The PDK used here is IHP SG13G2 with a modified .lib file: the timing, capacitance and power values were changed, while the .lef, .gds and wire RC files are unchanged. All results below are for the modified .lib, and differ from what the original PDK gives.

**config.mk**
```make
export PLATFORM = ihp-sg13g2
export DESIGN_NAME = fu_repeat_unit_flat
export DESIGN_NICKNAME = d
export VERILOG_FILES = /design/src/rtl/fu_x_pkg.sv /design/src/rtl/fu_repeat_unit_if.sv /design/src/rtl/fu_x_step.sv /design/src/rtl/fu_repeat_unit.sv /design/src/flat_wrapper.sv
export SDC_FILE = /design/constraint.sdc
export NUM_CORES = 1
export LEC_CHECK = 0
export ABC_CLOCK_PERIOD_IN_PS = 4300
export BUFFER_PORTS_ARGS = -buffer_cell sg13g2_buf_2
export CAP_MARGIN = 25
export CORE_MARGIN = 22
export CORE_UTILIZATION = 55
export CTS_CLUSTER_SIZE = 8
export DETAILED_ROUTE_END_ITERATION = 16
export GPL_TIMING_DRIVEN = 0
export LIB_FILES = /design/modified/sg13g2_stdcell_typ_1p20V_25C.lib
export PLACE_DENSITY = 0.74
export SKIP_CTS_REPAIR_TIMING = 1
export SLEW_MARGIN = 20
export SYNTH_ARGS = -nofsm -noshare
export SYNTH_HDL_FRONTEND = slang
export SYNTH_SLANG_ARGS = --single-unit
```
**constraint.sdc**
```tcl
create_clock -name MCLK -period 4.3 [get_ports MCLK]
set_input_delay 0.86 -clock MCLK [delete_from_list [all_inputs] [get_ports MCLK]]
set_output_delay 0.86 -clock MCLK [all_outputs]
set_load 0.01 [all_outputs]
```
**src/rtl/fu_x_pkg.sv**
```systemverilog
// Shared encodings for the repeat function unit: op codes, size codes, FSM states
// and the operand-width lookup.
package fu_x_pkg;

  localparam int DATA_W_DEF  = 20;
  localparam int MAX_RPT_DEF = 16;

  typedef enum logic [3:0] {
    OP_MOV  = 4'd0,  OP_ADD  = 4'd1,  OP_ADDC = 4'd2,  OP_SUB  = 4'd3,
    OP_SUBC = 4'd4,  OP_DADD = 4'd5,  OP_AND  = 4'd6,  OP_XOR  = 4'd7,
    OP_BIS  = 4'd8,  OP_BIC  = 4'd9,  OP_RRC  = 4'd10, OP_RRA  = 4'd11,
    OP_RLA  = 4'd12, OP_RLC  = 4'd13
  } op_t;

  // Size codes are the {AL,BW} bits of the extended instruction word.
  localparam logic [1:0] SZ_BYTE = 2'b11;
  localparam logic [1:0] SZ_WORD = 2'b10;
  localparam logic [1:0] SZ_ADDR = 2'b01;
  localparam logic [1:0] SZ_RSV  = 2'b00;

  typedef enum logic {
    S_IDLE = 1'b0,
    S_RUN  = 1'b1
  } state_t;

  function automatic logic [4:0] fu_width(input logic [1:0] size);
    case (size)
      SZ_BYTE: return 5'd8;
      SZ_WORD: return 5'd16;
      default: return 5'd20;
    endcase
  endfunction

  function automatic logic op_defined(input logic [3:0] op);
    return op <= OP_RLC;
  endfunction

endpackage

```
**src/rtl/fu_repeat_unit_if.sv**
```systemverilog
// Issue/result bundle between the decoder (master) and the repeat function unit (slave).
interface fu_repeat_unit_if #(
  parameter int DATA_W  = 20,
  parameter int MAX_RPT = 16
);
  localparam int CNT_W = $clog2(MAX_RPT);

  // Handshake: start is taken only in a cycle where busy==0; the request is captured on
  // that rising edge. done pulses for exactly one cycle when result/flags/err are valid,
  // and busy is already low in that cycle so a new start there is accepted back-to-back.
  logic              start;
  logic [3:0]        op;
  logic [1:0]        size;
  logic [CNT_W-1:0]  rpt_m1;
  logic              zc;
  logic [DATA_W-1:0] src;
  logic [DATA_W-1:0] dst;
  logic              Zin, Vin, Nin, Cin;
  logic              busy;
  logic              done;
  logic              err;
  logic [DATA_W-1:0] result;
  logic              Zout, Vout, Nout, Cout;

  modport master (
    output start, op, size, rpt_m1, zc, src, dst, Zin, Vin, Nin, Cin,
    input  busy, done, err, result, Zout, Vout, Nout, Cout
  );

  modport slave (
    input  start, op, size, rpt_m1, zc, src, dst, Zin, Vin, Nin, Cin,
    output busy, done, err, result, Zout, Vout, Nout, Cout
  );
endinterface

```
**src/rtl/fu_x_step.sv**
```systemverilog
// One combinational iteration of the repeat unit: applies op at width 8/16/20 to the
// source operand and the running accumulator, producing result and status bits.
module fu_x_step
  import fu_x_pkg::*;
#(
  parameter int DATA_W = DATA_W_DEF
) (
  input  logic [3:0]        i_op,
  input  logic [1:0]        i_size,
  input  logic [DATA_W-1:0] i_src,
  input  logic [DATA_W-1:0] i_dst,
  input  logic              i_cin,
  output logic [DATA_W-1:0] o_res,
  output logic              o_z,
  output logic              o_v,
  output logic              o_n,
  output logic              o_c,
  output logic              o_keep
);

  logic [4:0]        w_w;
  logic [DATA_W-1:0] w_msk, w_top, w_a, w_s, w_b;
  logic [DATA_W:0]   w_sum;
  logic              w_am, w_sm, w_bm, w_ci, w_dc;
  logic [4:0]        w_ds;

  always_comb begin
    w_w    = fu_width(i_size);
    w_msk  = ~({DATA_W{1'b1}} << w_w);
    w_top  = {{(DATA_W-1){1'b0}}, 1'b1} << (w_w - 5'd1);
    w_a    = i_dst & w_msk;
    w_s    = i_src & w_msk;
    w_am   = |(w_a & w_top);
    w_sm   = |(w_s & w_top);
    w_b    = '0;
    w_ci   = 1'b0;
    w_dc   = i_cin;
    w_ds   = '0;
    o_res  = '0;
    o_c    = 1'b0;
    o_v    = 1'b0;
    o_keep = 1'b0;

    // Shared adder: subtraction is dst + ~src + carry, rotates-left are dst + dst + carry.
    case (i_op)
      OP_ADD:  w_b = w_s;
      OP_ADDC: begin w_b = w_s;          w_ci = i_cin; end
      OP_SUB:  begin w_b = ~w_s & w_msk; w_ci = 1'b1;  end
      OP_SUBC: begin w_b = ~w_s & w_msk; w_ci = i_cin; end
      OP_RLA:  w_b = w_a;
      OP_RLC:  begin w_b = w_a;          w_ci = i_cin; end
      default: ;
    endcase
    w_sum = {1'b0, w_a} + {1'b0, w_b} + {{DATA_W{1'b0}}, w_ci};
    w_bm  = |(w_b & w_top);

    case (i_op)
      OP_MOV: begin o_res = w_s; o_keep = 1'b1; end
      OP_ADD, OP_ADDC, OP_SUB, OP_SUBC, OP_RLA, OP_RLC: begin
        o_res = w_sum[DATA_W-1:0] & w_msk;
        o_c   = |(w_sum >> w_w);
        o_v   = (w_am == w_bm) && ((|(o_res & w_top)) != w_am);
      end
      OP_DADD: begin
        for (int i = 0; i < DATA_W / 4; i++) begin
          if (i < int'(w_w >> 2)) begin
            w_ds = {1'b0, w_a[4*i +: 4]} + {1'b0, w_s[4*i +: 4]} + {4'b0000, w_dc};
            if (w_ds > 5'd9) begin
              o_res[4*i +: 4] = w_ds[3:0] + 4'd6;
              w_dc            = 1'b1;
            end else begin
              o_res[4*i +: 4] = w_ds[3:0];
              w_dc            = 1'b0;
            end
          end
        end
        o_c = w_dc;
      end
      OP_AND: begin o_res = w_a & w_s; o_c = |o_res; end
      OP_XOR: begin o_res = w_a ^ w_s; o_c = |o_res; o_v = w_sm & w_am; end
      OP_BIS: begin o_res = w_a | w_s;  o_keep = 1'b1; end
      OP_BIC: begin o_res = w_a & ~w_s; o_keep = 1'b1; end
      OP_RRC: begin o_res = (w_a >> 1) | (i_cin ? w_top : '0); o_c = w_a[0]; end
      OP_RRA: begin o_res = (w_a >> 1) | (w_am ? w_top : '0);  o_c = w_a[0]; end
      default: ;
    endcase

    o_z = (o_res == '0);
    o_n = |(o_res & w_top);
  end

endmodule

```
**src/rtl/fu_repeat_unit.sv**
```systemverilog
// Multi-cycle MSP430X function unit: repeats one ALU op 1..MAX_RPT times, one iteration
// per clock, chaining the accumulator and carry between iterations.
module fu_repeat_unit
  import fu_x_pkg::*;
#(
  parameter int DATA_W  = DATA_W_DEF,
  parameter int MAX_RPT = MAX_RPT_DEF
) (
  input  logic             MCLK,
  input  logic             RST_n,
  fu_repeat_unit_if.slave  bus,
  output state_t           o_dbg_state
);

  localparam int CNT_W = $clog2(MAX_RPT);

  state_t            r_state, w_state_nxt;
  logic [CNT_W-1:0]  r_cnt;
  logic [3:0]        r_op;
  logic [1:0]        r_size;
  logic              r_zc, r_c, r_err, r_done;
  logic [DATA_W-1:0] r_src, r_acc, r_result;
  logic              r_zin, r_vin, r_nin, r_cin;
  logic              r_zout, r_vout, r_nout, r_cout;
  logic              w_accept, w_last, w_bad;
  logic [DATA_W-1:0] w_res;
  logic              w_z, w_v, w_n, w_c, w_keep;

  assign w_bad = !op_defined(bus.op) || (bus.size == SZ_RSV);

  always_ff @(posedge MCLK or negedge RST_n) begin
    if (!RST_n) r_state <= S_IDLE;
    else        r_state <= w_state_nxt;
  end

  always_comb begin
    w_state_nxt = r_state;
    w_accept    = 1'b0;
    w_last      = 1'b0;
    case (r_state)
      S_IDLE: if (bus.start) begin
        w_accept    = 1'b1;
        w_state_nxt = S_RUN;
      end
      S_RUN: if (r_cnt == '0) begin
        w_last      = 1'b1;
        w_state_nxt = S_IDLE;
      end
      default: w_state_nxt = S_IDLE;
    endcase
  end

  fu_x_step #(.DATA_W(DATA_W)) u_step (
    .i_op   (r_op),
    .i_size (r_size),
    .i_src  (r_src),
    .i_dst  (r_acc),
    .i_cin  (r_c & ~r_zc),
    .o_res  (w_res),
    .o_z    (w_z),
    .o_v    (w_v),
    .o_n    (w_n),
    .o_c    (w_c),
    .o_keep (w_keep)
  );

  always_ff @(posedge MCLK or negedge RST_n) begin
    if (!RST_n) begin
      r_cnt <= '0;  r_op <= '0;  r_size <= '0;  r_zc <= 1'b0;  r_c <= 1'b0;
      r_err <= 1'b0;  r_done <= 1'b0;  r_src <= '0;  r_acc <= '0;  r_result <= '0;
      r_zin <= 1'b0;  r_vin <= 1'b0;  r_nin <= 1'b0;  r_cin <= 1'b0;
      r_zout <= 1'b0; r_vout <= 1'b0; r_nout <= 1'b0; r_cout <= 1'b0;
    end else begin
      r_done <= 1'b0;
      if (w_accept) begin
        r_op   <= bus.op;   r_size <= bus.size;  r_zc  <= bus.zc;
        r_src  <= bus.src;  r_acc  <= bus.dst;   r_c   <= bus.Cin;
        r_zin  <= bus.Zin;  r_vin  <= bus.Vin;   r_nin <= bus.Nin;  r_cin <= bus.Cin;
        r_err  <= w_bad;
        // A rejected request still spends one cycle so done/err arrive on a fixed schedule.
        r_cnt  <= w_bad ? '0 : bus.rpt_m1;
      end else if (r_state == S_RUN) begin
        r_acc <= w_res;
        if (!w_keep) r_c <= w_c;
        r_cnt <= r_cnt - CNT_W'(1);
        if (w_last) begin
          r_done <= 1'b1;
          if (r_err) begin
            r_result <= '0;
            {r_zout, r_vout, r_nout, r_cout} <= {r_zin, r_vin, 1'b1, r_cin};
          end else if (w_keep) begin
            r_result <= w_res;
            {r_zout, r_vout, r_nout, r_cout} <= {r_zin, r_vin, r_nin, r_cin};
          end else begin
            r_result <= w_res;
            {r_zout, r_vout, r_nout, r_cout} <= {w_z, w_v, w_n, w_c};
          end
        end
      end
    end
  end

  assign bus.busy    = (r_state == S_RUN);
  assign bus.done    = r_done;
  assign bus.err     = r_err;
  assign bus.result  = r_result;
  assign bus.Zout    = r_zout;
  assign bus.Vout    = r_vout;
  assign bus.Nout    = r_nout;
  assign bus.Cout    = r_cout;
  assign o_dbg_state = r_state;

endmodule

```
**src/flat_wrapper.sv**
```systemverilog
// flat-port wrapper written by rule: the top's interface ports become plain ports
module fu_repeat_unit_flat import fu_x_pkg::*;
#(
  parameter int DATA_W  = DATA_W_DEF,
  parameter int MAX_RPT = MAX_RPT_DEF
)
  (MCLK, RST_n, o_dbg_state, bus_start, bus_op, bus_size, bus_rpt_m1, bus_zc, bus_src, bus_dst, bus_Zin, bus_Vin, bus_Nin, bus_Cin, bus_busy, bus_done, bus_err, bus_result, bus_Zout, bus_Vout, bus_Nout, bus_Cout);
  fu_repeat_unit_if #(.DATA_W(DATA_W), .MAX_RPT(MAX_RPT)) bus_i ();
  input  logic MCLK;
  input  logic RST_n;
  output state_t o_dbg_state;
  input wire logic [$bits(bus_i.start)-1:0] bus_start;
  input wire logic [$bits(bus_i.op)-1:0] bus_op;
  input wire logic [$bits(bus_i.size)-1:0] bus_size;
  input wire logic [$bits(bus_i.rpt_m1)-1:0] bus_rpt_m1;
  input wire logic [$bits(bus_i.zc)-1:0] bus_zc;
  input wire logic [$bits(bus_i.src)-1:0] bus_src;
  input wire logic [$bits(bus_i.dst)-1:0] bus_dst;
  input wire logic [$bits(bus_i.Zin)-1:0] bus_Zin;
  input wire logic [$bits(bus_i.Vin)-1:0] bus_Vin;
  input wire logic [$bits(bus_i.Nin)-1:0] bus_Nin;
  input wire logic [$bits(bus_i.Cin)-1:0] bus_Cin;
  output wire logic [$bits(bus_i.busy)-1:0] bus_busy;
  output wire logic [$bits(bus_i.done)-1:0] bus_done;
  output wire logic [$bits(bus_i.err)-1:0] bus_err;
  output wire logic [$bits(bus_i.result)-1:0] bus_result;
  output wire logic [$bits(bus_i.Zout)-1:0] bus_Zout;
  output wire logic [$bits(bus_i.Vout)-1:0] bus_Vout;
  output wire logic [$bits(bus_i.Nout)-1:0] bus_Nout;
  output wire logic [$bits(bus_i.Cout)-1:0] bus_Cout;
  assign bus_i.start = bus_start;
  assign bus_i.op = bus_op;
  assign bus_i.size = bus_size;
  assign bus_i.rpt_m1 = bus_rpt_m1;
  assign bus_i.zc = bus_zc;
  assign bus_i.src = bus_src;
  assign bus_i.dst = bus_dst;
  assign bus_i.Zin = bus_Zin;
  assign bus_i.Vin = bus_Vin;
  assign bus_i.Nin = bus_Nin;
  assign bus_i.Cin = bus_Cin;
  assign bus_busy = bus_i.busy;
  assign bus_done = bus_i.done;
  assign bus_err = bus_i.err;
  assign bus_result = bus_i.result;
  assign bus_Zout = bus_i.Zout;
  assign bus_Vout = bus_i.Vout;
  assign bus_Nout = bus_i.Nout;
  assign bus_Cout = bus_i.Cout;
  fu_repeat_unit #(.DATA_W(DATA_W), .MAX_RPT(MAX_RPT)) u_core (.MCLK(MCLK), .RST_n(RST_n), .bus(bus_i), .o_dbg_state(o_dbg_state));
endmodule
```
**ihp-sg13g2_excerpts/config.mk**
```make
# Excerpt of ihp-sg13g2/config.mk
# The design's config.mk overrides what is set with ?=.
export DONT_USE_CELLS += \
sg13g2_lgcp_1 \
sg13g2_sighold \
sg13g2_slgcp_1 \
sg13g2_dfrbp_2
export MIN_ROUTING_LAYER    ?= Metal2
export MAX_ROUTING_LAYER    ?= Metal5
```
**ihp-sg13g2_excerpts/tech.lef**
```lef
# Excerpt of ihp-sg13g2/lef/sg13g2_tech.lef
LAYER Metal2
  TYPE ROUTING ;
  DIRECTION VERTICAL ;
  PITCH 0.48 ;
  WIDTH 0.20 ;
END Metal2
LAYER Metal3
  TYPE ROUTING ;
  DIRECTION HORIZONTAL ;
  PITCH 0.42 ;
  WIDTH 0.20 ;
END Metal3
LAYER Metal4
  TYPE ROUTING ;
  DIRECTION VERTICAL ;
  PITCH 0.48 ;
  WIDTH 0.20 ;
END Metal4
LAYER Metal5
  TYPE ROUTING ;
  DIRECTION HORIZONTAL ;
  PITCH 0.42 ;
  WIDTH 0.20 ;
END Metal5
# Excerpt of ihp-sg13g2/lef/sg13g2_stdcell.lef
SITE CoreSite
  CLASS CORE ;
  SIZE 0.48 BY 3.78 ;
END CoreSite
```
**ihp-sg13g2_excerpts/setRC.tcl**
```tcl
# Excerpt of ihp-sg13g2/setRC.tcl
# Resistance in kohm and capacitance in pF, per um of wire. Final timing uses extracted values instead.
set_layer_rc -layer Metal2 -resistance 2.53519E-03 -capacitance 1.69121E-04
set_layer_rc -layer Metal3 -resistance 1.54329E-03 -capacitance 1.82832E-04
set_layer_rc -layer Metal4 -resistance 6.31424E-04 -capacitance 1.66454E-04
set_layer_rc -layer Metal5 -resistance 6.84051E-04 -capacitance 8.57431E-05
set_wire_rc -signal -resistance 2.07259E-03 -capacitance 1.73072E-04
set_wire_rc -clock -resistance 2.48603E-03 -capacitance 1.44812E-04
```
**ihp-sg13g2_excerpts/modified/cells.lib**
```liberty
/* modified .lib (not the original values) */
/* An excerpt, not the whole library; the values are the modified ones that the flow read. It holds,
   for a selection of cell families, the type with the most instances after synthesis of the first
   run. Some cells of the worst setup path after layout of the first run are included. Some of that
   path's arcs have their delay table, with only the index points near the path's slews and loads.
   Of an arc's conditions, only those that set its delay on the path are kept. The other tables are
   samples, cut to their first index points. Other cells, attributes and tables are omitted. */
/* /design/modified/sg13g2_stdcell_typ_1p20V_25C.lib (modified) */
library (sg13g2_stdcell_typ_1p20V_25C) {
  delay_model : table_lookup;
  capacitive_load_unit (1,pf);
  leakage_power_unit : "1pW";
  time_unit : "1ns";
  voltage_unit : "1V";
  nom_voltage : 1.2;
  power_lut_template (POWER_7x7ds1) {
    variable_1 : input_transition_time;
    variable_2 : total_output_net_capacitance;
  }
  lu_table_template (TIMING_DELAY_7x7ds1) {
    variable_1 : input_net_transition;
    variable_2 : total_output_net_capacitance;
  }
  power_lut_template (passive_POWER_7x1ds1) {
    variable_1 : input_transition_time;
  }
  cell (sg13g2_a21oi_1) {
    area : 9.072;
    cell_leakage_power : 198.045;
    pin (Y) {
      direction : "output";
      function : "!((A1*A2)+B1)";
      max_capacitance : 0.3;
    }
    pin (A1) {
      direction : "input";
      capacitance : 0.00256183;
    }
    pin (A2) {
      direction : "input";
      capacitance : 0.00259207;
    }
    pin (B1) {
      direction : "input";
      capacitance : 0.00244655;
    }
  }
  cell (sg13g2_a221oi_1) {
    area : 14.5152;
    pin (Y) {
      direction : "output";
      function : "!((A1*A2)+(B1*B2)+C1)";
      max_capacitance : 0.3;
      timing () {
        related_pin : "B1";
        timing_sense : negative_unate;
        timing_type : combinational;
        when : "(A1 * !A2 * B2 * !C1)";
        cell_rise (TIMING_DELAY_7x7ds1) {
          index_1 ("0.0186, 0.0966");
          index_2 ("0.001, 0.0234, 0.039, 0.0648");
          values ( \
            "0.109751, 0.340667, 0.498855, 0.760087", \
            "0.140421, 0.374842, 0.533717, 0.79566" \
          );
        }
      }
    }
    pin (A1) {
      direction : "input";
      capacitance : 0.00252157;
    }
    pin (A2) {
      direction : "input";
      capacitance : 0.0025521;
    }
    pin (B1) {
      direction : "input";
      capacitance : 0.00248585;
    }
    pin (B2) {
      direction : "input";
      capacitance : 0.0025675;
    }
    pin (C1) {
      direction : "input";
      capacitance : 0.00242752;
    }
  }
  cell (sg13g2_and2_1) {
    area : 9.072;
    cell_leakage_power : 136.234;
    pin (X) {
      direction : "output";
      function : "(A*B)";
      max_capacitance : 0.3;
      timing () {
        related_pin : "A";
        timing_sense : positive_unate;
        timing_type : combinational;
        cell_rise (TIMING_DELAY_7x7ds1) {
          index_1 ("0.0186, 0.0966, 0.174");
          index_2 ("0.001, 0.0234");
          values ( \
            "0.0483972, 0.0986099", \
            "0.0718957, 0.122819", \
            "0.087316, 0.138842" \
          );
        }
      }
    }
    pin (A) {
      direction : "input";
      capacitance : 0.0031782;
    }
    pin (B) {
      direction : "input";
      capacitance : 0.00317015;
    }
  }
  cell (sg13g2_buf_1) {
    area : 7.2576;
    cell_leakage_power : 91.5631;
    pin (X) {
      direction : "output";
      function : "A";
      max_capacitance : 0.3;
      timing () {
        related_pin : "A";
        timing_sense : positive_unate;
        timing_type : combinational;
        cell_rise (TIMING_DELAY_7x7ds1) {
          index_1 ("0.0186, 0.0966");
          index_2 ("0.0234, 0.039, 0.0648");
          values ( \
            "0.0807205, 0.111224, 0.161573", \
            "0.10446, 0.135012, 0.185283" \
          );
        }
      }
    }
    pin (A) {
      direction : "input";
      capacitance : 0.00190125;
    }
  }
  cell (sg13g2_dfrbpq_1) {
    area : 48.9888;
    cell_leakage_power : 464.57;
    pin (Q) {
      direction : "output";
      function : "IQ";
      max_capacitance : 0.3;
      timing () {
        related_pin : "CLK";
        timing_sense : non_unate;
        timing_type : rising_edge;
        cell_rise (TIMING_DELAY_7x7ds1) {
          index_1 ("0.0186, 0.0966");
          index_2 ("0.001, 0.0234");
          values ( \
            "0.126613, 0.17946", \
            "0.157045, 0.210359" \
          );
        }
      }
    }
    pin (CLK) {
      direction : "input";
      capacitance : 0.00254811;
      internal_power () {
        rise_power (passive_POWER_7x1ds1) {
          index_1 ("0.0186, 0.0966, 0.174");
          values ( \
            "0.0161283, 0.0155643, 0.0156029" \
          );
        }
      }
    }
    pin (D) {
      direction : "input";
      capacitance : 0.00130605;
    }
    pin (RESET_B) {
      direction : "input";
      capacitance : 0.00467973;
    }
    ff (IQ,IQN) {
      clear : "RESET_B'";
      clocked_on : "CLK";
      next_state : "D";
    }
  }
  cell (sg13g2_inv_1) {
    area : 5.4432;
    cell_leakage_power : 53.5527;
    pin (Y) {
      direction : "output";
      function : "!(A)";
      max_capacitance : 0.3;
      timing () {
        related_pin : "A";
        timing_sense : negative_unate;
        timing_type : combinational;
        cell_fall (TIMING_DELAY_7x7ds1) {
          index_1 ("0.0186, 0.0966, 0.174, 0.3294");
          index_2 ("0.0234, 0.039, 0.0648");
          values ( \
            "0.0678193, 0.100212, 0.153714", \
            "0.110779, 0.146153, 0.20084", \
            "0.142781, 0.184402, 0.244267", \
            "0.19067, 0.244361, 0.317015" \
          );
        }
      }
    }
    pin (A) {
      direction : "input";
      capacitance : 0.0031542;
    }
  }
  cell (sg13g2_mux2_1) {
    area : 18.144;
    cell_leakage_power : 275.9;
    pin (X) {
      direction : "output";
      function : "(!S*A0)+(S*A1)";
      max_capacitance : 0.3;
      timing () {
        related_pin : "S";
        timing_sense : positive_unate;
        timing_type : combinational;
        when : "(!A0 * A1)";
        cell_fall (TIMING_DELAY_7x7ds1) {
          index_1 ("0.174, 0.3294, 0.6408");
          index_2 ("0.001, 0.0234");
          values ( \
            "0.189612, 0.269197", \
            "0.229417, 0.312991", \
            "0.285906, 0.377186" \
          );
        }
      }
    }
    pin (A0) {
      direction : "input";
      capacitance : 0.00233566;
    }
    pin (A1) {
      direction : "input";
      capacitance : 0.00242307;
    }
    pin (S) {
      direction : "input";
      capacitance : 0.00424226;
    }
  }
  cell (sg13g2_nand2_1) {
    area : 7.2576;
    cell_leakage_power : 92.62;
    pin (Y) {
      direction : "output";
      function : "!(A*B)";
      max_capacitance : 0.3;
      internal_power () {
        related_pin : "B";
        rise_power (POWER_7x7ds1) {
          index_1 ("0.0186, 0.0966");
          index_2 ("0.001, 0.0234");
          values ( \
            "0.00195651, 0.00210449", \
            "0.0018035, 0.00196796" \
          );
        }
      }
    }
    pin (A) {
      direction : "input";
      capacitance : 0.00236646;
    }
    pin (B) {
      direction : "input";
      capacitance : 0.00244206;
    }
  }
  cell (sg13g2_nand4_1) {
    area : 10.8864;
    pin (Y) {
      direction : "output";
      function : "!(A*B*C*D)";
      max_capacitance : 0.3;
      timing () {
        related_pin : "C";
        timing_sense : negative_unate;
        timing_type : combinational;
        cell_fall (TIMING_DELAY_7x7ds1) {
          index_1 ("0.0966, 0.174");
          index_2 ("0.001, 0.0234, 0.039");
          values ( \
            "0.120566, 0.330167, 0.47153", \
            "0.141177, 0.360145, 0.502306" \
          );
        }
      }
    }
    pin (A) {
      direction : "input";
      capacitance : 0.00235424;
    }
    pin (B) {
      direction : "input";
      capacitance : 0.00246848;
    }
    pin (C) {
      direction : "input";
      capacitance : 0.00248384;
    }
    pin (D) {
      direction : "input";
      capacitance : 0.00245946;
    }
  }
  cell (sg13g2_nor2_1) {
    area : 7.2576;
    cell_leakage_power : 67.168;
    pin (Y) {
      direction : "output";
      function : "!(A+B)";
      max_capacitance : 0.3;
    }
    pin (A) {
      direction : "input";
      capacitance : 0.00288865;
    }
    pin (B) {
      direction : "input";
      capacitance : 0.00277311;
    }
  }
  cell (sg13g2_nor4_1) {
    area : 10.8864;
    pin (Y) {
      direction : "output";
      function : "!(A+B+C+D)";
      max_capacitance : 0.3;
      timing () {
        related_pin : "C";
        timing_sense : negative_unate;
        timing_type : combinational;
        cell_fall (TIMING_DELAY_7x7ds1) {
          index_1 ("0.0186, 0.0966, 0.174, 0.3294");
          index_2 ("0.001, 0.0234");
          values ( \
            "0.0327116, 0.0902334", \
            "0.0662868, 0.143177", \
            "0.0854091, 0.183716", \
            "0.11074, 0.24515" \
          );
        }
      }
    }
    pin (A) {
      direction : "input";
      capacitance : 0.00283741;
    }
    pin (B) {
      direction : "input";
      capacitance : 0.00285285;
    }
    pin (C) {
      direction : "input";
      capacitance : 0.00282371;
    }
    pin (D) {
      direction : "input";
      capacitance : 0.00269096;
    }
  }
  cell (sg13g2_o21ai_1) {
    area : 9.072;
    cell_leakage_power : 217.821;
    pin (Y) {
      direction : "output";
      function : "!((A1+A2)*B1)";
      max_capacitance : 0.3;
      timing () {
        related_pin : "A2";
        timing_sense : negative_unate;
        timing_type : combinational;
        cell_rise (TIMING_DELAY_7x7ds1) {
          index_1 ("0.0186, 0.0966, 0.174");
          index_2 ("0.001, 0.0234, 0.039");
          values ( \
            "0.0485416, 0.179582, 0.268701", \
            "0.0729548, 0.209153, 0.298564", \
            "0.0900899, 0.23804, 0.327814" \
          );
        }
      }
      internal_power () {
        related_pin : "B1";
        rise_power (POWER_7x7ds1) {
          index_1 ("0.0186, 0.0966, 0.174");
          index_2 ("0.001, 0.0234, 0.039");
          values ( \
            "0.00169162, 0.0022046, 0.00219698", \
            "0.00153842, 0.00196884, 0.00200777", \
            "0.00168653, 0.00182435, 0.00196055" \
          );
        }
      }
    }
    pin (A1) {
      direction : "input";
      capacitance : 0.00337155;
    }
    pin (A2) {
      direction : "input";
      capacitance : 0.0033406;
    }
    pin (B1) {
      direction : "input";
      capacitance : 0.00320963;
    }
  }
  cell (sg13g2_or2_1) {
    area : 9.072;
    cell_leakage_power : 172.343;
    pin (X) {
      direction : "output";
      function : "(A+B)";
      max_capacitance : 0.3;
      timing () {
        related_pin : "A";
        timing_sense : positive_unate;
        timing_type : combinational;
        cell_rise (TIMING_DELAY_7x7ds1) {
          index_1 ("0.0186, 0.0966");
          index_2 ("0.001, 0.0234, 0.039");
          values ( \
            "0.042275, 0.0917557, 0.124331", \
            "0.0701478, 0.120021, 0.152636" \
          );
        }
      }
    }
    pin (A) {
      direction : "input";
      capacitance : 0.00281437;
    }
    pin (B) {
      direction : "input";
      capacitance : 0.00261872;
    }
  }
  cell (sg13g2_xnor2_1) {
    area : 14.5152;
    cell_leakage_power : 311.627;
    pin (Y) {
      direction : "output";
      function : "!(A^B)";
      max_capacitance : 0.3;
      timing () {
        related_pin : "A";
        timing_sense : non_unate;
        timing_type : combinational;
        cell_rise (TIMING_DELAY_7x7ds1) {
          index_1 ("0.0186, 0.0966");
          index_2 ("0.001, 0.0234");
          values ( \
            "0.0397092, 0.136083", \
            "0.0598146, 0.159566" \
          );
        }
      }
    }
    pin (A) {
      direction : "input";
      capacitance : 0.00528448;
    }
    pin (B) {
      direction : "input";
      capacitance : 0.00478301;
    }
  }
}
```
The following results are with the modified .lib, not the original.
-- Word level (Yosys, flattened, before mapping)
Cells that the tools add are included.
- $add $sub $neg: 19
- magnitude comparators: 11
- eq/ne operators: 18
- shift-type cells: 3
- mux-type cells: 59
- bitwise logic cells: 22
- reduce and logical (&&, ||, !) cells: 25
- operators with widths (kind ; number):
    20-bit bitwise AND ; 11
    20-bit case mux with 9 select lines ; 1
    20-bit OR reduction ; 7
    20-bit two-way mux ; 5
    20-bit case mux with 3 select lines ; 1
    4-bit two-way mux ; 13
    20-bit NOT ; 2
    19-bit by 20-bit bitwise OR with 20-bit output ; 2
    1-bit two-way mux ; 34
    4-bit by 4-bit adder with 5-bit output ; 5
    5-bit by 1-bit adder with 5-bit output ; 5
    5-bit by 4-bit greater-than comparator with 1-bit output (second input constant) ; 5
    4-bit == test (second input constant) ; 6
    20-bit by 20-bit adder with 21-bit output ; 1
    21-bit by 1-bit adder with 21-bit output ; 1
    21-bit OR reduction ; 1
    21-bit by 5-bit right shift with 21-bit output ; 1
    4-bit by 3-bit adder with 4-bit output (second input constant) ; 5
    20-bit logical NOT ; 1
    20-bit bitwise OR ; 1
    1-bit by 5-bit << shifter with 20-bit output (first input constant) ; 1
    20-bit by 5-bit << shifter with 20-bit output (first input constant) ; 1
    20-bit bitwise XOR ; 1
    4-bit by 3-bit == test with 1-bit output (second input constant) ; 4
    28 further kinds ; 42
- register bits after elaboration: 83
- output and inout port bits: 28
- word-level logic and storage cells: 176

-- Depth between registers and ports, before layout
Gate-level depths: netlist of the first run.
- depth in word-level cells: 35
- mapped depth: 24

-- By module
A second synthesis of the first run with hierarchy kept.
- cell total of the unflattened synthesis: 1491
- area, all modules: 18071.1 um^2
- modules (own cells, without submodules) (module ; instances ; cells an instance ; area an instance (um^2) ; seq. area each (um^2)):
    fu_x_step ; 1 ; 1194 ; 11403.2 ; 0.0
    fu_repeat_unit ; 1 ; 297 ; 6667.9 ; 4066.1

-- Worst setup path after synthesis of the first run
No wires, ideal clock.
- path type: register -> register
- start point: register u_core.r_zc
- end point: register u_core.r_nout, in the netlist u_core.bus.Nout
- setup time: 0.099 ns
- arrival: 2.690 ns
- required time: 4.201 ns
- slack: 1.511 ns
- stages on the path, launching flop included: 22
- buffers on the path: 4
- cell sequence: dfrbpq_1 nand2b_1 buf_1 a21oi_2 o21ai_1 a221oi_1 nand4_1 mux2_1 a221oi_1 buf_2 nand3_1 a21o_1 buf_2 o21ai_1 a21oi_2 buf_4 a221oi_1 nor3_2 mux2_1 nand4_1 nor3_1 o21ai_1
- cells in the longest elaborated chain, start to end: 31
- elaborated cells between the ends (all ways): 49
- classes of those cells: 11 x add/sub; 5 x order compare; 27 x mux; 5 x bitwise; 1 x reduce/logical
- RTL lines (item ; RTL line ; RTL):
    start, declared ; fu_repeat_unit.sv:21 ; logic r_zc, r_c, r_err, r_done;
    start signal, assigned ; fu_repeat_unit.sv:76 ; r_op <= bus.op; r_size <= bus.size; r_zc <= bus.zc;
    1-bit NOT (*) ; fu_repeat_unit.sv:58 ; .i_cin (r_c & ~r_zc),
    1-bit bitwise AND (*) ; fu_repeat_unit.sv:58 ;
    5-bit by 1-bit adder with 5-bit output ; fu_x_step.sv:67 ; w_ds = {1'b0, w_a[4*i +: 4]} + {1'b0, w_s[4*i +: 4]} + {4'b0000, w_dc};
    5-bit by 4-bit greater-than comparator with 1-bit output ; fu_x_step.sv:68 ; if (w_ds > 5'd9) begin
    1-bit two-way mux ; fu_x_step.sv:68 ;
    1-bit two-way mux ; fu_x_step.sv:66 ; if (i < int'(w_w >> 2)) begin
    1-bit two-way mux ; fu_x_step.sv:57 ; case (i_op)
    5-bit by 1-bit adder with 5-bit output ; fu_x_step.sv:67 ;
    (+15 left out) ; -- ;
    4-bit by 3-bit adder with 4-bit output / 5-bit by 4-bit greater-than comparator with 1-bit output (equally long branches) ; fu_x_step.sv:69, fu_x_step.sv:68 ;
    4-bit two-way mux ; fu_x_step.sv:68 ;
    4-bit two-way mux ; fu_x_step.sv:66 ;
    20-bit case mux with 9 select lines (*) ; fu_x_step.sv:57 ;
    20-bit bitwise AND (*) ; fu_x_step.sv:89 ; o_n = |(o_res & w_top);
    20-bit OR reduction (*) ; fu_x_step.sv:89 ;
    1-bit two-way mux (*) ; fu_repeat_unit.sv:91 ; end else if (w_keep) begin
    1-bit two-way mux (*) ; fu_repeat_unit.sv:88 ; if (r_err) begin
    end signal, assigned ; fu_repeat_unit.sv:90 ; {r_zout, r_vout, r_nout, r_cout} <= {r_zin, r_vin, 1'b1, r_cin};
    end signal, assigned ; fu_repeat_unit.sv:93 ; {r_zout, r_vout, r_nout, r_cout} <= {r_zin, r_vin, r_nin, r_cin};
    end signal, assigned ; fu_repeat_unit.sv:96 ; {r_zout, r_vout, r_nout, r_cout} <= {w_z, w_v, w_n, w_c};
    end, declared ; fu_repeat_unit.sv:24 ; logic r_zout, r_vout, r_nout, r_cout;
Every way passes the cells marked *; elsewhere a longest branch is shown, timed or not. The select of a mux whose other input is x is not followed.
A chain may end at the register's enable or synchronous reset.

-- Worst setup path in the final report of the first run
- start point: register u_core.r_src[2]
- end point: register u_core.r_zout, in the netlist u_core.bus.Zout
- cells in the longest elaborated chain, start to end: 30
- elaborated cells between the ends (all ways): 53
- classes of those cells: 13 x add/sub; 5 x order compare; 26 x mux; 8 x bitwise; 1 x reduce/logical
- RTL lines (item ; RTL line ; RTL):
    start, declared ; fu_repeat_unit.sv:22 ; logic [DATA_W-1:0] r_src, r_acc, r_result;
    start signal, assigned ; fu_repeat_unit.sv:77 ; r_src <= bus.src; r_acc <= bus.dst; r_c <= bus.Cin;
    20-bit bitwise AND (*) ; fu_x_step.sv:32 ; w_s = i_src & w_msk;
    4-bit by 4-bit adder with 5-bit output ; fu_x_step.sv:67 ;
    5-bit by 1-bit adder with 5-bit output ; fu_x_step.sv:67 ;
    5-bit by 4-bit greater-than comparator with 1-bit output ; fu_x_step.sv:68 ;
    1-bit two-way mux ; fu_x_step.sv:68 ;
    1-bit two-way mux ; fu_x_step.sv:66 ;
    1-bit two-way mux ; fu_x_step.sv:57 ;
    5-bit by 1-bit adder with 5-bit output ; fu_x_step.sv:67 ;
    (+14 left out) ; -- ;
    5-bit by 1-bit adder with 5-bit output ; fu_x_step.sv:67 ;
    4-bit by 3-bit adder with 4-bit output / 5-bit by 4-bit greater-than comparator with 1-bit output (equally long branches) ; fu_x_step.sv:69, fu_x_step.sv:68 ;
    4-bit two-way mux ; fu_x_step.sv:68 ;
    4-bit two-way mux ; fu_x_step.sv:66 ;
    20-bit case mux with 9 select lines (*) ; fu_x_step.sv:57 ;
    20-bit logical NOT (*) ; fu_x_step.sv:88 ; o_z = (o_res == '0);
    1-bit two-way mux (*) ; fu_repeat_unit.sv:91 ;
    1-bit two-way mux (*) ; fu_repeat_unit.sv:88 ;
    end signal, assigned ; fu_repeat_unit.sv:90 ;
    end signal, assigned ; fu_repeat_unit.sv:93 ;
    end signal, assigned ; fu_repeat_unit.sv:96 ;
    end, declared ; fu_repeat_unit.sv:24 ;
Marks and branches as above.

-- The excerpt's cells in the synthesized netlist of the first run
- instances and area (cell type ; number ; area (um^2)):
    o21ai_1 ; 221 ; 2004.9
    nand2_1 ; 212 ; 1538.6
    buf_1 ; 136 ; 987.0
    nor2_1 ; 123 ; 892.7
    a21oi_1 ; 97 ; 880.0
    dfrbpq_1 ; 83 ; 4066.1
    inv_1 ; 54 ; 293.9
    mux2_1 ; 43 ; 780.2
    a221oi_1 ; 37 ; 537.1
    xnor2_1 ; 37 ; 537.1
    and2_1 ; 31 ; 281.2
    nand4_1 ; 30 ; 326.6
    or2_1 ; 25 ; 226.8
    nor4_1 ; 18 ; 196.0
    types not in the excerpt (20) ; 297 ; 3314.7
    total ; 1444 ; 16862.8

-- Slew, load and delay along the final worst setup path of the first run
With extracted wires. A load is pins plus wire; the timer also models wire resistance, so a delay can differ from the table's value at that load.
- path type: register -> register
- clock arrival at the launching flip-flop: 0.1880 ns
- arcs (cell type ; timing arc ; edge in and out ; input wire delay (ns) ; slew at the input (ns) ; fanout ; load (pF) ; arc delay (ns) ; output arrival (ns)):
    dfrbpq_1 ; CLK->Q ; rise->rise ; 0.0000 ; 0.0177 ; 3 ; 0.0174 ; 0.1648 ; 0.3527
    buf_2 ; A->X ; rise->rise ; 0.0002 ; 0.0636 ; 3 ; 0.0224 ; 0.0773 ; 0.4303
    buf_1 ; A->X ; rise->rise ; 0.0001 ; 0.0394 ; 8 ; 0.0391 ; 0.1175 ; 0.5478
    inv_1 ; A->Y ; rise->fall ; 0.0002 ; 0.1153 ; 6 ; 0.0369 ; 0.1498 ; 0.6978
    nand3_1 ; A->Y ; fall->rise ; 0.0008 ; 0.1224 ; 1 ; 0.0067 ; 0.0875 ; 0.7860
    o21ai_1 ; B1->Y ; rise->fall ; 0.0001 ; 0.0730 ; 1 ; 0.0038 ; 0.0484 ; 0.8345
    a221oi_1 ; B1->Y ; fall->rise ; 0.0000 ; 0.0448 ; 4 ; 0.0360 ; 0.4795 ; 1.3140
    nand4_1 ; B->Y ; rise->fall ; 0.0013 ; 0.5722 ; 3 ; 0.0157 ; 0.3989 ; 1.7142
    mux2_1 ; S->X ; fall->fall ; 0.0002 ; 0.3105 ; 2 ; 0.0065 ; 0.2448 ; 1.9593
    a221oi_1 ; B1->Y ; fall->rise ; 0.0000 ; 0.0519 ; 1 ; 0.0041 ; 0.1554 ; 2.1147
    buf_2 ; A->X ; rise->rise ; 0.0001 ; 0.1406 ; 7 ; 0.0346 ; 0.1117 ; 2.2264
    a21oi_1 ; A2->Y ; rise->fall ; 0.0003 ; 0.0572 ; 4 ; 0.0198 ; 0.1621 ; 2.3888
    a21o_1 ; B1->X ; fall->fall ; 0.0002 ; 0.1602 ; 1 ; 0.0034 ; 0.1714 ; 2.5604
    buf_1 ; A->X ; fall->fall ; 0.0000 ; 0.0358 ; 4 ; 0.0171 ; 0.0696 ; 2.6301
    nor4_1 ; D->Y ; fall->rise ; 0.0002 ; 0.0429 ; 1 ; 0.0038 ; 0.1264 ; 2.7568
    nor4_1 ; C->Y ; rise->fall ; 0.0000 ; 0.1480 ; 1 ; 0.0033 ; 0.0882 ; 2.8450
    a21o_1 ; A2->X ; fall->fall ; 0.0000 ; 0.0689 ; 1 ; 0.0133 ; 0.1796 ; 3.0246
    a221oi_1 ; B2->Y ; fall->rise ; 0.0002 ; 0.0654 ; 3 ; 0.0381 ; 0.5223 ; 3.5472
    nand3_1 ; B->Y ; rise->fall ; 0.0014 ; 0.6012 ; 1 ; 0.0046 ; 0.2140 ; 3.7626
    nor2_1 ; B->Y ; fall->rise ; 0.0000 ; 0.1656 ; 1 ; 0.0052 ; 0.1123 ; 3.8749
    nand4_1 ; C->Y ; rise->fall ; 0.0000 ; 0.1015 ; 1 ; 0.0042 ; 0.1518 ; 4.0267
    o21ai_1 ; A2->Y ; fall->rise ; 0.0000 ; 0.1295 ; 1 ; 0.0040 ; 0.0993 ; 4.1261
- arrival: 4.1261 ns
- required time: 4.3849 ns
- slack: 0.2588 ns

The following results are with the modified .lib, not the original.
==> results.ini, run 1 <==
[worst_setup_path]
r2r-start=u_core.r_src[2]$_DFFE_PN0P_
timing.reg2reg.setup_slack_ns=0.26
path_max_fanout=8
cp.required_ns=4.38
r2r_cells=21
arrival_ns=4.13
end_kind=flip-flop
cp-start-kind=flip-flop
rr_endpoint=u_core.bus.Zout$_DFFE_PN0P_
critical_path_class=flip-flop to flip-flop

[floorplan]
fp.dieH_um=219
io_pins=86
rows=46
start_util=0.555
die_w_um=219
nWellTaps=0
fp.coreArea_mm2=0.0304
dieArea_mm2=0.0480

[timing]
rsz0062_at_grt=false
relSlewSlack=0.723
period_minus_slack_ns=4.04
worst_pin_slew_ns=0.695
skew_ns=0.0118
finalCritPeriodShare=0.940
fmax_mhz=247
drv_fanout=1
setup_tns_ns=0
setup_violations=0
slew_violations=0
hold_violations=0

[synthesis]
yosysWarnings=1
synth_top_area_frac=0.241
synthesis.nets=1502
yosysMostFrequentCell=o21ai_1
synthCells=1444
syn_avg_cell_area_um2=11.7
seq_area_frac_synth=0.241
synth_top_area_cell=dfrbpq_1
syn-cell-area_mm2=0.0169
yosys-top-cells-count=o21ai_1 (221), nand2_1 (212), buf_1 (136)
yosys-top-cells-area=dfrbpq_1 (24%), o21ai_1 (12%), nand2_1 (9.1%)
synth_ff_type=dfrbpq_1
yosys.cell_types.count=34
synth_seq_cells=83

[final_layout]
insertedDiodeCount=0
fin_nets=1722
area_growth_pct=14.4
multi_input_comb_area_mm2=0.0113
drive_gt1_frac=0.0758
seq_area_mm2=0.00407
fill_cells=1719

[detailed_routing]
drt_iter0_markers=1322
vias=12280
dr.pass1.iters=5
maxUsedRoutingLayer=Metal5
routed_wirelength_mm=57.1
viasPerCell=7.33
wl_per_cell_um=34.1
wl_metal4_mm=7.48
routedLengthmetal2_mm=22.5
ant_nets=0
drc=0
wl_metal3_mm=26.3

[clock_tree]
cts.sinks=83
cts.clk_slew.worst_paths_ns=0.02
clock_path_buffers=2
htree_num_levels=4
root_buffer=buf_8
cts_made_buffers=17
cts_tree=built
clk_latency_ns=0.19

[flow_run]
max_cap_viol_count=0

[global_route]
grt_overflow=0
grt_pass1_wl_mm=84.4
grt_max_degree=17
antenna_found_initial=0
grt_usage=0.157
grt_pass1_vias=11403

[placed_design]
numPortBuffers=84
hpwl_mm=46.1
globalplace.congestion=0.594

[hold_path]
hold_end=u_core.bus.result[17]$_DFFE_PN0P_
worst_hold_startpoint=u_core.bus.result[17]$_DFFE_PN0P_
hold_path.class=flip-flop to flip-flop
hold_depth=2

[status]
outcome=finished with violations
violations=max-fanout violations

==> state kept, by name (all words and copies together) (netlist names), 2 cells and up <==
| name | count |
|---|---|
| u_core.r_src | 20 |
| u_core.r_size | 2 |
| u_core.r_cnt | 4 |
| u_core.bus.result | 20 |
| u_core.r_acc | 20 |
| u_core.r_op | 4 |
==> how the worst max path moves through the flow <==
stage	from	to	slack [ns]	cells past startpoint
2_1_floorplan	u_core.r_zc$_DFFE_PN0P_	u_core.bus.Nout$_DFFE_PN0P_	1.51	21
3_3_place_gp	u_core.r_zc$_DFFE_PN0P_	u_core.bus.Zout$_DFFE_PN0P_	0.56	19
3_5_place_dp	u_core.r_src[2]$_DFFE_PN0P_	u_core.bus.Zout$_DFFE_PN0P_	0.46	20
4_1_cts	u_core.r_src[2]$_DFFE_PN0P_	u_core.bus.Zout$_DFFE_PN0P_	0.43	20
5_1_grt	u_core.r_src[2]$_DFFE_PN0P_	u_core.bus.Zout$_DFFE_PN0P_	0.01	21
6_report	u_core.r_src[2]$_DFFE_PN0P_	u_core.bus.Zout$_DFFE_PN0P_	0.26	21
==> kinds of logic (layout without fill, tap and decap cells) <==
family	count (synthesis)	after routing	synth area share
buf+inv	208	439	0.0893
flops	83	83	0.241
compound gates	441	441	0.262
mux	43	43	0.0463
xor+xnor	67	67	0.0577
simple gates	602	602	0.303
==> cells in the final DEF, fill, tap and decap left out, types with 3 or more instances in the layout <==
cell	instances
buf_1	253
o21ai_1	221
nand2_1	212
nor2_1	123
a21oi_1	97
buf_2	94
dfrbpq_1	83
inv_1	67
a22oi_1	54
mux2_1	43
nand3_1	41
nor3_1	39
xnor2_1	37
a221oi_1	37
and2_1	31
xor2_1	30
nand4_1	30
a21o_1	27
nand2b_1	26
or2_1	25
nor2b_1	18
nor4_1	18
buf_16	16
and3_1	15
and4_1	7
buf_4	6
nand3b_1	5
or4_1	5
a21oi_2	4
or3_1	4
buf_8	3
==> routing by layer <==
| layer | vias up | GRT usage |
|---|---|---|
| Metal2 | 5564 | 0.360 |
| Metal4 | 88 | 0.0190 |
| Metal5 | - | 0.00189 |
| Metal3 | 1083 | 0.260 |
| Metal1 | 5545 | - |
==> worst max-delay path: stages, from the launching register on <==
cell,delay [ns]
dfrbpq_1,0.16
buf_2,0.08
buf_1,0.12
inv_1,0.15
nand3_1,0.09
o21ai_1,0.05
a221oi_1,0.48
nand4_1,0.40
mux2_1,0.24
a221oi_1,0.16
buf_2,0.11
a21oi_1,0.16
a21o_1,0.17
buf_1,0.07
nor4_1,0.13
nor4_1,0.09
a21o_1,0.18
a221oi_1,0.52
nand3_1,0.21
nor2_1,0.11
nand4_1,0.15
o21ai_1,0.10
==> metrics by stage <==
step / util / worst slack (ns) / cells / area [um2] / hold slack [ns]
floorplan: - / 1.51 / 1444 / 16900 / 0.226
global placement: 0.580 / 0.564 / 1528 / 17600 / 0.227
detailed placement: 0.608 / 0.460 / 1645 / 18500 / 0.231
CTS: 0.635 / 0.429 / 1675 / 19300 / 0.237
global route: 0.635 / 0.00968 / 1675 / 19300 / 0.249
finish: 0.635 / 0.259 / 1675 / 19300 / 0.237
==> area by class of cell <==
class	count	area share
multi-input cells	1153	0.585
flip-flops and latches	83	0.211
repair buffers	201	0.0835
plain buffers	154	0.0628
clock buffers	17	0.0388
inverters	54	0.0152
clock inverters	13	0.00367
Power of run 1 is not shown: default switching activity piles up to over one toggle a cycle in this logic, so the estimate is an artifact.
==> run 2, diff against run 1 <==
--- a/config.mk
+++ b/config.mk
@@ -9,12 +9,12 @@
 export BUFFER_PORTS_ARGS = -buffer_cell sg13g2_buf_2
 export CAP_MARGIN = 25
 export CORE_MARGIN = 22
-export CORE_UTILIZATION = 55
+export CORE_UTILIZATION = 65
 export CTS_CLUSTER_SIZE = 8
 export DETAILED_ROUTE_END_ITERATION = 16
 export GPL_TIMING_DRIVEN = 0
 export LIB_FILES = /design/modified/sg13g2_stdcell_typ_1p20V_25C.lib
-export PLACE_DENSITY = 0.74
+export PLACE_DENSITY = 0.86
 export SKIP_CTS_REPAIR_TIMING = 1
 export SLEW_MARGIN = 20
 export SYNTH_ARGS = -nofsm -noshare
The following results are with the modified .lib, not the original.
==> run 2 against run 1 <==
Sequential share of layout area is the same. Die area decreased by 12%. Utilization up 12 points. The flow still finishes with violations (max-fanout violations). Wire length is 1.8% lower. Critical endpoint unchanged. Design area unchanged. Final cell count is the same. Count of clock-buffer cells in the layout stayed put. Worst hold slack improved by 0.0049 ns. Maximum frequency is 0.72% lower. Highest routed layer unchanged. Critical path type unchanged. First-iteration DRC count up 32%.
==> results.ini, run 2 (synthesis results as in run 1) <==
[status]
outcome=finished with violations
violations=max-fanout violations

[final_layout]
insertedDiodeCount=0
layout_commonest_cell=buf_1
fin_nets=1722
fill_cells=1254
area_growth_pct=14.4
seq_area_mm2=0.00407
layout_common_cells=buf_1 (253), o21ai_1 (221), nand2_1 (212)
multi_input_comb_area_mm2=0.0113
drive_gt1_frac=0.0758

[detailed_routing]
vias=12742
wl_metal3_mm=25.2
drc=0
drt_iter0_markers=1748
dr.pass1.iters=7
viasPerCell=7.61
wl_metal4_mm=8.84
ant_nets=0
wl_per_cell_um=33.5
routed_wirelength_mm=56.1
routedLengthmetal2_mm=20.8

[timing]
setup_violations=0
relSlewSlack=0.697
finalCritPeriodShare=0.947
drv_fanout=1
period_minus_slack_ns=4.07
worst_pin_slew_ns=0.761
fmax_mhz=246
setup_tns_ns=0
slew_violations=0
rsz0062_at_grt=false
skew_ns=0.00543
hold_violations=0

[flow_run]
max_cap_viol_count=0

[global_route]
grt_pass1_wl_mm=82.7
grt_usage=0.173
grt_overflow=0
antenna_found_initial=0
grt_max_degree=17
grt_pass1_vias=11297

[floorplan]
die_w_um=205
dieArea_mm2=0.0421
nWellTaps=0
fp.coreArea_mm2=0.0255
rows=42
start_util=0.661
io_pins=86
fp.dieH_um=205

[worst_setup_path]
critical_path_class=flip-flop to flip-flop
cp-start-kind=flip-flop
path_max_fanout=8
cp.required_ns=4.37
arrival_ns=4.15
end_kind=flip-flop
slowest_delay_ns=0.43
path_buf_inv=4
crit_chain=buf_4 > buf_1 > nand2b_1 > buf_4 > buf_1 > nor2_2 > a221oi_1 > a221oi_1 > a22oi_1 > o21ai_1 > nor4_1 > nor3_1 > nor3_1 > o21ai_1 > xnor2_1 > a221oi_1 > nand3_1 > nor2_1 > nand4_1 > o21ai_1
crit_slowest_cell=a221oi_1
cp_top_family=compound AO/OA/AOI/OAI gates

[clock_tree]
root_buffer=buf_8
cts_made_buffers=17
cts.sinks=83
cts.clk_slew.worst_paths_ns=0.02
clock_path_buffers=2
htree_num_levels=4
clk_latency_ns=0.19
cts_tree=built

[placed_design]
globalplace.congestion=0.599
numPortBuffers=84
hpwl_mm=44.9

[hold_path]
hold_path.class=flip-flop to flip-flop

run 2: layout make-up:
type	instances	area share
plain buffers	154	0.0628
clock buffers	17	0.0388
clock inverters	13	0.00367
inverters	54	0.0152
multi-input cells	1153	0.585
flip-flops and latches	83	0.211
repair buffers	201	0.0835
run 2: through the flow:
step,hold slack [ns],utilization,area [um2],setup slack (ns),cells
2_1_floorplan,0.226,-,16900,1.51,1444
3_5_place_dp,0.235,0.724,18500,0.528,1645
6_report,0.242,0.756,19300,0.230,1675
5_1_grt,0.250,0.756,19300,0.139,1675
4_1_cts,0.236,0.756,19300,0.495,1675
3_3_place_gp,0.229,0.690,17600,0.714,1528
run 2: worst register-to-register path: stages, from the launching register on:
cell	delay (ns)
dfrbpq_1	0.13
buf_4	0.05
buf_1	0.09
nand2b_1	0.07
buf_4	0.07
buf_1	0.15
nor2_2	0.18
a221oi_1	0.30
a221oi_1	0.21
a22oi_1	0.25
o21ai_1	0.20
nor4_1	0.39
nor3_1	0.21
nor3_1	0.35
o21ai_1	0.20
xnor2_1	0.12
a221oi_1	0.43
nand3_1	0.20
nor2_1	0.10
nand4_1	0.16
o21ai_1	0.11
run 2: final timing paths:
path                                                      to  slack (ns)                         startpoint  depth (start not counted)
hold reg to reg            u_core.bus.result[10]$_DFFE_PN0P_        0.24  u_core.bus.result[10]$_DFFE_PN0P_                          2
setup / recovery                 u_core.bus.Zout$_DFFE_PN0P_        0.23         u_core.r_op[2]$_DFFE_PN0P_                         20
max in group asynchronous  u_core.bus.result[14]$_DFFE_PN0P_        2.81                              RST_n                          5
hold / removal             u_core.bus.result[10]$_DFFE_PN0P_        0.24  u_core.bus.result[10]$_DFFE_PN0P_                          2
setup reg to reg                 u_core.bus.Zout$_DFFE_PN0P_        0.23         u_core.r_op[2]$_DFFE_PN0P_                         20
min in group asynchronous        u_core.r_src[9]$_DFFE_PN0P_        1.07                              RST_n                          3
run 2: layer usage:
metal   GRT usage  share of wire
Metal5    0.00447          0.022
Metal4     0.0324           0.16
Metal3      0.284           0.45
Metal2      0.387           0.37
Power of run 2 is left out for the same reason.
==> run 3, diff against run 2 <==
--- a/config.mk
+++ b/config.mk
@@ -15,6 +15,7 @@
 export GPL_TIMING_DRIVEN = 0
 export LIB_FILES = /design/modified/sg13g2_stdcell_typ_1p20V_25C.lib
 export PLACE_DENSITY = 0.86
+export RECOVER_POWER = 100
 export SKIP_CTS_REPAIR_TIMING = 1
 export SLEW_MARGIN = 20
 export SYNTH_ARGS = -nofsm -noshare
The following results are with the modified .lib, not the original.
==> run 3 against run 2 <==
The run still ends with max-fanout violations unresolved. Design area shrank 0.41%. Count of clock-buffer cells in the layout is the same. Clock skew shrank 0.00071 ns. Wire length is essentially flat. First-iteration DRC count shrank 1.4%. Global-route usage is the same. Critical path depth is the same. Non-clock buffer count is the same.
==> results.ini, run 3 (synthesis results as in run 1) <==
[hold_path]
hold_end=u_core.bus.result[10]$_DFFE_PN0P_
hold_depth=2
hold_path.class=flip-flop to flip-flop
worst_hold_startpoint=u_core.bus.result[10]$_DFFE_PN0P_

[clock_tree]
cts_tree=built
cts_made_buffers=17
cts.sinks=83
clock_path_buffers=2
htree_num_levels=4
clk_latency_ns=0.19
cts.clk_slew.worst_paths_ns=0.02
root_buffer=buf_8

[worst_setup_path]
arrival_ns=4.16
path_max_fanout=8
r2r_cells=20
cp-start-kind=flip-flop
critPathLaunch=u_core.r_op[2]$_DFFE_PN0P_
timing.reg2reg.setup_slack_ns=0.22
rr_endpoint=u_core.bus.Zout$_DFFE_PN0P_
end_kind=flip-flop
critical_path_class=flip-flop to flip-flop
cp.required_ns=4.38
r2r-start=u_core.r_op[2]$_DFFE_PN0P_

[final_layout]
drive_gt1_frac=0.0549
layout_common_cells=buf_1 (287), o21ai_1 (221), nand2_1 (212)
final_area_mm2=0.0192
insertedDiodeCount=0
area_growth_pct=13.9
fin_nets=1722
layout_commonest_cell=buf_1

[timing]
finalCritPeriodShare=0.949
setup_violations=0
relSlewSlack=0.711
setup_tns_ns=0
setup_ws_ns=0.218
fmax_mhz=245
worst_pin_slew_ns=0.724
whs_ns=0.238
slew_violations=0
hold_violations=0
period_minus_slack_ns=4.08
rsz0062_at_grt=false
skew_ns=0.00472
drv_fanout=1

[placed_design]
place_area_mm2=0.0185
numPortBuffers=84
globalplace.congestion=0.599
pre_cts_ws_ns=0.528
hpwl_mm=44.9

[global_route]
grt_pass1_wl_mm=82.7
grt_overflow=0
grt_usage=0.173
antenna_found_initial=0
grt_pass1_vias=11297
grt_max_degree=17

[floorplan]
io_pins=86
nWellTaps=0
die_w_um=205
start_util=0.661
fp.dieH_um=205
fp.coreArea_mm2=0.0255
rows=42
dieArea_mm2=0.0421

[detailed_routing]
viasPerCell=7.53
wl_per_cell_um=33.5
routed_wirelength_mm=56.1
vias=12612
ant_nets=0
drt_iter0_markers=1723
drc=0
dr.pass1.iters=5

[status]
violations=max-fanout violations
outcome=finished with violations

[flow_run]
max_cap_viol_count=0

-- run 3: worst max path at each step --
stage | slack [ns] | cells past startpoint | to
2_1_floorplan | 1.51 | 21 | u_core.bus.Nout$_DFFE_PN0P_
3_3_place_gp | 0.71 | 19 | u_core.bus.Zout$_DFFE_PN0P_
3_5_place_dp | 0.53 | 21 | u_core.bus.Zout$_DFFE_PN0P_
4_1_cts | 0.50 | 21 | u_core.bus.Zout$_DFFE_PN0P_
5_1_grt | 0.10 | 21 | u_core.bus.Zout$_DFFE_PN0P_
6_report | 0.22 | 20 | u_core.bus.Zout$_DFFE_PN0P_
-- run 3: stage by stage --
| stage | instances | util |
|---|---|---|
| 6_report | 1675 | 0.753 |
| 3_5_place_dp | 1645 | 0.724 |
| 2_1_floorplan | 1444 | - |
| 3_3_place_gp | 1528 | 0.690 |
| 4_1_cts | 1675 | 0.756 |
| 5_1_grt | 1675 | 0.753 |
-- run 3: worst max-delay path, stage by stage, from the launching register on --
cell,delay [ns]
dfrbpq_1,0.13
buf_1,0.06
buf_1,0.09
nand2b_1,0.07
buf_1,0.08
buf_1,0.15
nor2_2,0.18
a221oi_1,0.30
a221oi_1,0.21
a22oi_1,0.25
o21ai_1,0.21
nor4_1,0.39
nor3_1,0.20
nor3_1,0.35
o21ai_1,0.19
xnor2_1,0.12
a221oi_1,0.42
nand3_1,0.20
nor2_1,0.10
nand4_1,0.16
o21ai_1,0.10
-- run 3: layer usage --
layer / up-vias / part of all wire / routed length, um / GRT usage
Metal1: 5540 / - / - / -
Metal2: 5624 / 0.37 / 20700 / 0.387
Metal3: 1315 / 0.45 / 25300 / 0.284
Metal4: 133 / 0.16 / 8960 / 0.0324
Metal5: - / 0.021 / 1180 / 0.00447
-- run 3: layout make-up --
class,count,area (um2)
Buffer,154,1190
Clock buffer,17,749
Clock inverter,13,70.8
Fill cell,1277,6310
Inverter,54,294
Multi-Input combinational cell,1153,11300
Sequential cell,83,4070
Timing Repair Buffer,201,1560
Power of run 3 is left out for the same reason.
